==> config.mk <==
export PLATFORM = asap7
export DESIGN_NAME = irq_sequencer_flat
export DESIGN_NICKNAME = d
export VERILOG_FILES = /design/src/rtl/irq_sequencer_if.sv /design/src/rtl/irq_sequencer.sv /design/src/flat_wrapper.sv
export SDC_FILE = /design/constraint.sdc
export NUM_CORES = 1
export LEC_CHECK = 0
export ABC_AREA = 1
export BUFFER_PORTS_ARGS = -buffer_cell BUFx4_ASAP7_75t_R
export CAP_MARGIN = 10
export CELL_PAD_IN_SITES_DETAIL_PLACEMENT = 2
export CELL_PAD_IN_SITES_GLOBAL_PLACEMENT = 2
export CORE_ASPECT_RATIO = 0.6
export CORE_UTILIZATION = 25
export CORNER = BC
export CTS_CLUSTER_DIAMETER = 20
export CTS_CLUSTER_SIZE = 30
export DETAILED_ROUTE_END_ITERATION = 10
export PLACE_DENSITY = 0.67
export SYNTH_ARGS = -nofsm -noshare
export SYNTH_HDL_FRONTEND = slang
export SYNTH_SLANG_ARGS = --single-unit
export TNS_END_PERCENT = 30
==> constraint.sdc <==
# times in ps, capacitances in fF
create_clock -name clk -period 270 [get_ports clk]
set_input_delay 67.5 -clock clk [delete_from_list [all_inputs] [get_ports clk]]
set_output_delay 67.5 -clock clk [all_outputs]
set_load 5 [all_outputs]
==> src/rtl/irq_sequencer_if.sv <==
// Bus bundle for irq_sequencer.
//   master : request/config/CPU-side drivers (irq_in, mask/ie/vector writes,
//            instr_done, pc_cur, rti); observes PC redirect and status.
//   slave  : the sequencer; drives pc_load/pc_next and status outputs.
interface irq_sequencer_if #(
    parameter int AW = 8
);
    logic [3:0]    irq_in;
    logic          mask_wr;
    logic [3:0]    mask_data;
    logic          ie_set;
    logic          ie_clr;
    logic          vec_we;
    logic [1:0]    vec_sel;
    logic [AW-1:0] vec_data;
    logic          instr_done;
    logic [AW-1:0] pc_cur;
    logic          rti;
    logic          pc_load;
    logic [AW-1:0] pc_next;
    logic          i_pending;
    logic          isr_active;
    logic [1:0]    isr_id;
    logic [3:0]    mask_q;
    logic          ie_q;

    modport master (
        output irq_in, mask_wr, mask_data, ie_set, ie_clr, vec_we, vec_sel,
               vec_data, instr_done, pc_cur, rti,
        input  pc_load, pc_next, i_pending, isr_active, isr_id, mask_q, ie_q
    );

    modport slave (
        input  irq_in, mask_wr, mask_data, ie_set, ie_clr, vec_we, vec_sel,
               vec_data, instr_done, pc_cur, rti,
        output pc_load, pc_next, i_pending, isr_active, isr_id, mask_q, ie_q
    );
endinterface

==> src/rtl/irq_sequencer.sv <==
// Interrupt sequencer for a 4-source priority interrupt unit (source 3 highest).
// Latches requests, applies mask and global enable, and at an instruction
// boundary saves the return PC, redirects to the ISR vector, blocks nesting
// while the handler runs, and restores the PC on return-from-interrupt.
// Ports:
//   clk  : system clock, rising edge
//   clr  : asynchronous reset, active-high
//   bus  : irq_sequencer_if.slave (requests, config writes, CPU handshake,
//          PC redirect and status outputs)
module irq_sequencer #(
    parameter int            AW   = 8,
    parameter logic [AW-1:0] VEC0 = AW'(8'h11),
    parameter logic [AW-1:0] VEC1 = AW'(8'h33),
    parameter logic [AW-1:0] VEC2 = AW'(8'hF0),
    parameter logic [AW-1:0] VEC3 = AW'(8'hAA)
) (
    input  logic           clk,
    input  logic           clr,
    irq_sequencer_if.slave bus
);
    typedef enum logic [2:0] {
        S_IDLE,
        S_SAVE,
        S_VECTOR,
        S_SERVICE,
        S_RETURN
    } state_t;

    state_t        state_q, state_d;
    logic [3:0]    pend_q;
    logic [3:0]    mask_r;
    logic          ie_r;
    logic [AW-1:0] vectors [4];
    logic [AW-1:0] ret_pc;
    logic [1:0]    isr_id_r;

    logic [3:0]    eff;
    logic [1:0]    winner;
    logic          accept;
    logic [3:0]    pend_clr;
    logic          pc_load_c;
    logic [AW-1:0] pc_next_c;

    // Ascending scan: the last set bit seen is the highest index, i.e. the winner.
    always_comb begin
        eff    = pend_q & mask_r;
        winner = 2'd0;
        for (int unsigned i = 0; i < 4; i++) begin
            if (eff[i]) winner = 2'(i);
        end
    end

    always_comb begin
        state_d   = state_q;
        accept    = 1'b0;
        pc_load_c = 1'b0;
        pc_next_c = '0;
        case (state_q)
            S_IDLE: begin
                if (ie_r && (|eff) && bus.instr_done) begin
                    accept  = 1'b1;
                    state_d = S_SAVE;
                end
            end
            S_SAVE:   state_d = S_VECTOR;
            S_VECTOR: begin
                pc_load_c = 1'b1;
                pc_next_c = vectors[isr_id_r];
                state_d   = S_SERVICE;
            end
            S_SERVICE: begin
                if (bus.rti) state_d = S_RETURN;
            end
            S_RETURN: begin
                pc_load_c = 1'b1;
                pc_next_c = ret_pc;
                state_d   = S_IDLE;
            end
            default: state_d = S_IDLE;
        endcase
    end

    assign pend_clr = accept ? (4'b0001 << winner) : '0;

    always_ff @(posedge clk or posedge clr) begin
        if (clr) begin
            state_q  <= S_IDLE;
            pend_q   <= '0;
            mask_r   <= '1;
            ie_r     <= 1'b0;
            ret_pc   <= '0;
            isr_id_r <= '0;
        end else begin
            state_q <= state_d;
            // A new request on the bit being accepted survives the clear.
            pend_q  <= (pend_q & ~pend_clr) | bus.irq_in;
            if (bus.mask_wr) mask_r <= bus.mask_data;
            case (state_q)
                S_SAVE:   ie_r <= 1'b0;
                S_RETURN: ie_r <= 1'b1;
                S_IDLE: begin
                    if (bus.ie_clr)      ie_r <= 1'b0;
                    else if (bus.ie_set) ie_r <= 1'b1;
                end
                default: ;
            endcase
            if (accept) begin
                ret_pc   <= bus.pc_cur;
                isr_id_r <= winner;
            end
        end
    end

    always_ff @(posedge clk or posedge clr) begin
        if (clr) begin
            vectors[0] <= VEC0;
            vectors[1] <= VEC1;
            vectors[2] <= VEC2;
            vectors[3] <= VEC3;
        end else if (bus.vec_we) begin
            vectors[bus.vec_sel] <= bus.vec_data;
        end
    end

    assign bus.pc_load    = pc_load_c;
    assign bus.pc_next    = pc_next_c;
    assign bus.i_pending  = |eff;
    assign bus.isr_active = (state_q == S_SERVICE) || (state_q == S_RETURN);
    assign bus.isr_id     = isr_id_r;
    assign bus.mask_q     = mask_r;
    assign bus.ie_q       = ie_r;
endmodule

==> src/flat_wrapper.sv <==
// flat-port wrapper written by rule: the top's interface ports become plain ports
module irq_sequencer_flat 
#(
    parameter int            AW   = 8,
    parameter logic [AW-1:0] VEC0 = AW'(8'h11),
    parameter logic [AW-1:0] VEC1 = AW'(8'h33),
    parameter logic [AW-1:0] VEC2 = AW'(8'hF0),
    parameter logic [AW-1:0] VEC3 = AW'(8'hAA)
)
  (clk, clr, bus_irq_in, bus_mask_wr, bus_mask_data, bus_ie_set, bus_ie_clr, bus_vec_we, bus_vec_sel, bus_vec_data, bus_instr_done, bus_pc_cur, bus_rti, bus_pc_load, bus_pc_next, bus_i_pending, bus_isr_active, bus_isr_id, bus_mask_q, bus_ie_q);
  irq_sequencer_if #(.AW(AW)) bus_i ();
  input  logic clk;
  input  logic clr;
  input wire logic [$bits(bus_i.irq_in)-1:0] bus_irq_in;
  input wire logic [$bits(bus_i.mask_wr)-1:0] bus_mask_wr;
  input wire logic [$bits(bus_i.mask_data)-1:0] bus_mask_data;
  input wire logic [$bits(bus_i.ie_set)-1:0] bus_ie_set;
  input wire logic [$bits(bus_i.ie_clr)-1:0] bus_ie_clr;
  input wire logic [$bits(bus_i.vec_we)-1:0] bus_vec_we;
  input wire logic [$bits(bus_i.vec_sel)-1:0] bus_vec_sel;
  input wire logic [$bits(bus_i.vec_data)-1:0] bus_vec_data;
  input wire logic [$bits(bus_i.instr_done)-1:0] bus_instr_done;
  input wire logic [$bits(bus_i.pc_cur)-1:0] bus_pc_cur;
  input wire logic [$bits(bus_i.rti)-1:0] bus_rti;
  output wire logic [$bits(bus_i.pc_load)-1:0] bus_pc_load;
  output wire logic [$bits(bus_i.pc_next)-1:0] bus_pc_next;
  output wire logic [$bits(bus_i.i_pending)-1:0] bus_i_pending;
  output wire logic [$bits(bus_i.isr_active)-1:0] bus_isr_active;
  output wire logic [$bits(bus_i.isr_id)-1:0] bus_isr_id;
  output wire logic [$bits(bus_i.mask_q)-1:0] bus_mask_q;
  output wire logic [$bits(bus_i.ie_q)-1:0] bus_ie_q;
  assign bus_i.irq_in = bus_irq_in;
  assign bus_i.mask_wr = bus_mask_wr;
  assign bus_i.mask_data = bus_mask_data;
  assign bus_i.ie_set = bus_ie_set;
  assign bus_i.ie_clr = bus_ie_clr;
  assign bus_i.vec_we = bus_vec_we;
  assign bus_i.vec_sel = bus_vec_sel;
  assign bus_i.vec_data = bus_vec_data;
  assign bus_i.instr_done = bus_instr_done;
  assign bus_i.pc_cur = bus_pc_cur;
  assign bus_i.rti = bus_rti;
  assign bus_pc_load = bus_i.pc_load;
  assign bus_pc_next = bus_i.pc_next;
  assign bus_i_pending = bus_i.i_pending;
  assign bus_isr_active = bus_i.isr_active;
  assign bus_isr_id = bus_i.isr_id;
  assign bus_mask_q = bus_i.mask_q;
  assign bus_ie_q = bus_i.ie_q;
  irq_sequencer #(.AW(AW), .VEC0(VEC0), .VEC1(VEC1), .VEC2(VEC2), .VEC3(VEC3)) u_core (.clk(clk), .clr(clr), .bus(bus_i));
endmodule
# After elaboration in Yosys (flattened, before gate mapping)
# Index checks and enable logic that the tools add are counted.
# Widths: inputs -> output; s select.
dict set report word_totals {
  regBits 54
  rom_bits 0
  latch_bits 0
  ram_bits 0
  mem_count 0
}
dict set report op_classes {
  div 0
  n_addsub 0
  reduce_logical 10
  mul 0
  shifts 1
  bitwise 6
  eq_ne 7
  n_mux 20
  order_cmp 3
}
# operator count
set op_table {}
lappend op_table {{$bwmux 32} 1}
lappend op_table {{$mux 8} 3}
lappend op_table {{$bmux 8 s2} 1}
lappend op_table {{$demux 8 s2} 1}
lappend op_table {{$pmux 8 s2} 1}
lappend op_table {{$pmux 3 s4} 1}
lappend op_table {{$and 4x4->4} 2}
lappend op_table {{$eq 3x2->1 const B} 2}
lappend op_table {{$ge 3x3->1 const B} 2}
lappend op_table {{$mux 1} 6}
lappend op_table {{$mux 3} 2}
lappend op_table {{$not 2->3} 2}
lappend op_table {{$mux 2} 2}
lappend op_table {{$mux 4} 1}
lappend op_table {{$not 4->4} 1}
lappend op_table {{$or 4x4->4} 1}
lappend op_table {{$reduce_and 2->1} 2}
lappend op_table {{$reduce_or 4->1} 1}
lappend op_table {{$shl 1x2->4 const A} 1}
lappend op_table {{$eq 3x1->1 const B} 1}
lappend op_table {{$eq 3x3->1 const B} 1}
lappend op_table {{$logic_and 1x1->1} 3}
lappend op_table {{$logic_not 3->1} 1}
lappend op_table {{$lt 3x1->1 const B} 1}
lappend op_table {{other kinds (7)} 7}

# Longest topological paths before layout
dict set report depth {
  ltp_word 10
  mapped_depth 6
  mapped_depth_nobuf 5
}

# Worst setup path after synthesis
# Ideal clock, no wire load.
dict set report synth_timing {
  kind {register to output}
  start {register u_core.state_q[1]}
  end {output bus_pc_next[0]}
  required_ps 202.5
  path_slack_ps 55.8
  stages_incl_launch_ff 6
  arrival_time_ps 146.8
  cell_sequence {DFFASRHQNx1 INVx1 AND3x1 BUFx2 OAI21x1 OAI22x1}
}
dict set report synth_between {
  elab_chain_len 2
  elab_cells_between_ends 3
  cone_classes {eq/ne: 2; mux: 1}
}
# item line_no
set synth_lines {}
lappend synth_lines {{from (decl)} irq_sequencer.sv:29} ;# state_t state_q, state_d;
lappend synth_lines {{from (signal assigned)} irq_sequencer.sv:94} ;# state_q <= state_d;
lappend synth_lines {{$eq 3x3->1 / $eq 3x2->1 (equally long branches)} irq_sequencer.sv:58} ;# case (state_q)
lappend synth_lines {{$pmux 8 s2 *} irq_sequencer.sv:58}
lappend synth_lines {{to (decl)} flat_wrapper.sv:26} ;# output wire logic [$bits(bus_i.pc_next)-1:0] bus_pc_next;
# Mark *: on every way between the ends. The rest lies on a longest branch, timed or not.

# Worst setup path in the final report
dict set report layout_timing {
  start {register u_core.state_q[0]}
  end {output bus_pc_next[1]}
}
# Same word-level chain as after synthesis.

==> results.sh <==
export IMPL_status="completed"
export IMPL_synth_common_cells="DFFASRHQNx1, NOR2x1, AO21x1"
export IMPL_drv_slew=0
export IMPL_fin_cells=478
export IMPL_async_flop_share=1.00
export IMPL_hp_start="bus_irq_in[2]"
export IMPL_num_io_pins=52
export IMPL_critPathSlowestCell="DFFASRHQNx1"
export IMPL_crit_path_max_fanout=10
export IMPL_viasPerCell=6.44
export IMPL_grt_first_pass_wirelength_mm=1.62
export IMPL_ant_nets=0
export IMPL_fin_crit_ps=261
export IMPL_dpl_hpwl_um=783
export IMPL_clk_latency_ps=45
export IMPL_vias=3076
export IMPL_cts_hold_buf=0
export IMPL_synth_top_area_share=0.479
export IMPL_die_h_um=12.1
export IMPL_tightest_slew_ps=117
export IMPL_drcViolationCount=0
export IMPL_fin_nets=437
export IMPL_finalCritPeriodShare=0.968
export IMPL_netlist_area_um2=42.7
export IMPL_placed_cells=465
export IMPL_tritoncts="built"
export IMPL_maxCapViolCount=0
export IMPL_peakVddDrop_uv=4890
export IMPL_setup_viol=0
export IMPL_clkTransAtPathRegs_ps=22
export IMPL_start_util=0.254
export IMPL_clock_path_buffers=2
export IMPL_cp_top_family="buffers and inverters"
export IMPL_crit_start="u_core.state_q[0]$_DFFE_PP0P_"
export IMPL_arrival_ps=194
export IMPL_drive_above_1_share=0.257
export IMPL_gr_total_overflow=0
export IMPL_hp_class="in2reg"
export IMPL_max_stage_delay_ps=48
export IMPL_die_w_um=18.9
export IMPL_cts_root_buffer="BUFx4"
export IMPL_yosys_warnings=1
export IMPL_wl_per_cell_um=2.19
export IMPL_dpl_instance_area_um2=51.4
export IMPL_worstReg2RegStart="u_core.state_q[0]$_DFFE_PP0P_"
export IMPL_critical_path_startpoint_type="flip-flop"
export IMPL_cp_cell_sequence="INVx1, OR3x1, BUFx4f, OAI22x1, BUFx6f"
export IMPL_grt_pass1_vias=2916
export IMPL_crit_type="reg2out"
export IMPL_yosysUniqueCellTypes=25
export IMPL_hold_ws_ps=36.0
export IMPL_die_area_um2=229
export IMPL_numCtsBuffers=5
export IMPL_worstPathRequired_ps=203
export IMPL_track_usage=0.0568
export IMPL_yosys_top_cells_area="DFFASRHQNx1, OAI21x1, NOR2x1"
export IMPL_tns_ps=0
export IMPL_syn_mean_instance_area_um2=0.144
export IMPL_synth_most_common_cell="DFFASRHQNx1"
export IMPL_end_kind="primary output"
export IMPL_antenna_cells=0
export IMPL_rows=37
export IMPL_yosysTopAreaCell="DFFASRHQNx1"
export IMPL_synth_cells=297
export IMPL_cts_sinks=54
export IMPL_dr_pass1_iters=2
export IMPL_core_um2=168
export IMPL_area_growth_pct=24.7
export IMPL_fill_cells=935
export IMPL_grt_max_degree=21
export IMPL_gp_congestion=0.534
export IMPL_hold_violations=0
export IMPL_wl_mm=1.05
export IMPL_rsz0062_at_grt="no"
export IMPL_stdcell_area_um2=53.3
export IMPL_ys_seq_area_frac=0.479
export IMPL_ys_seq_elements=54
export IMPL_crit_buf_inv=3
export IMPL_drt_iter0_drc=63
export IMPL_io_buffers=51
export IMPL_p_leak_nw=24.5
export IMPL_clock_skew_ps=2.54
export IMPL_powerDensity_mw_per_mm2=24600
export IMPL_max_slew_margin_rel=0.633
export IMPL_ys_flop_type="DFFASRHQNx1"
export IMPL_max_freq_mhz=3830
export IMPL_htreeDepth=2
[report_power, final]
| part | internal [mW] | total [mW] | switching [mW] |
|---|---|---|---|
| registers | 0.352 | 0.417 | 0.0648 |
| clock network | 0.0911 | 0.188 | 0.0973 |
| logic | 0.310 | 0.707 | 0.396 |
| total | 0.753 | 1.31 | 0.558 |
[repair_timing]
action / in CTS / in global routing
gates cloned: 0 / 1
gates resized for setup: 8 / 11
setup buffers: 2 / 2
setup endpoints to repair: 10 / 8
pin swaps: 0 / 2
[cells in the final DEF, fill, tap and decap left out, drive strengths merged]
cell type,n
AOI21,2
NOR3,4
AND3,9
AO21,41
TIEHI,54
OAI21,39
OR3,1
INV,38
DFFASRHQN,54
NOR2,49
OAI22,10
NAND2,6
AND2,2
OR2,3
AND4,1
BUF,73
OA21,17
OA211,1
[cells by family after synthesis]
| group | count (synthesis) | share of synthesized area |
|---|---|---|
| AOI/OAI and AO/OA | 110 | 0.273 |
| and+or+nand+nor | 75 | 0.162 |
| other | 1 | 0.00102 |
| buffers and inverters | 57 | 0.0843 |
| DFF | 54 | 0.479 |
[area by class of cell]
type,instances,area [µm²],share of cell area
Inverter,38,1.79,0.0337
Timing Repair Buffer,65,6.78,0.127
Clock buffer,8,0.991,0.0186
Sequential cell,54,20.5,0.384
Multi-Input combinational cell,185,18.7,0.352
Tap cell,74,2.16,0.0405
Tie cell,54,2.36,0.0443
[final timing paths]
check	endpoint	slack, ps	depth (start not counted)
hold reg to reg	u_core.pend_q[0]$_DFF_PP0_	41	1
setup reg to reg	u_core.ret_pc[2]$_DFFE_PP0P_	73	5
min in group asynchronous	u_core.ret_pc[6]$_DFFE_PP0P_	41	2
hold / removal	u_core.pend_q[2]$_DFF_PP0_	36	3
max in group asynchronous	u_core.vectors[16]$_DFFE_PP1P_	163	3
setup / recovery	bus_pc_next[1]	9	5
[routing by layer]
metal | routed length [µm] | global-route usage | part of all wire
M5 | 27 | 0.0140 | 0.026
M7 | 0 | 0 | 0
M3 | 444 | 0.0971 | 0.42
M2 | 500 | 0.150 | 0.48
M4 | 73 | 0.0186 | 0.070
M6 | 0 | 0 | 0
[registers in the layout, summed over array words and instances (netlist names)]
name and cells:
u_core.vectors 32, u_core.ret_pc 8, u_core.bus.mask_q 4, u_core.pend_q 4, u_core.state_q 3, u_core.bus.isr_id 2, u_core.bus.ie_q 1
[through the flow]
step / total power [mW] / setup WS (ps) / utilization
after floorplan: 0.959 / 39.5 / -
after global placement: 1.09 / 40.5 / 0.306
after detailed placement: 1.09 / 35.8 / 0.306
after CTS: 1.30 / 0.0825 / 0.313
after global routing: 1.36 / 1.28 / 0.317
final: 1.31 / 8.66 / 0.317
[worst register-to-register path: stages (launching register included)]
cell and delay (ps):
DFFASRHQNx1 48, BUFx3 18, AND3x1 27, INVx2 33, OR2x2 44, OAI21x1 17
Note: power is estimated with default switching activity, not from simulation.
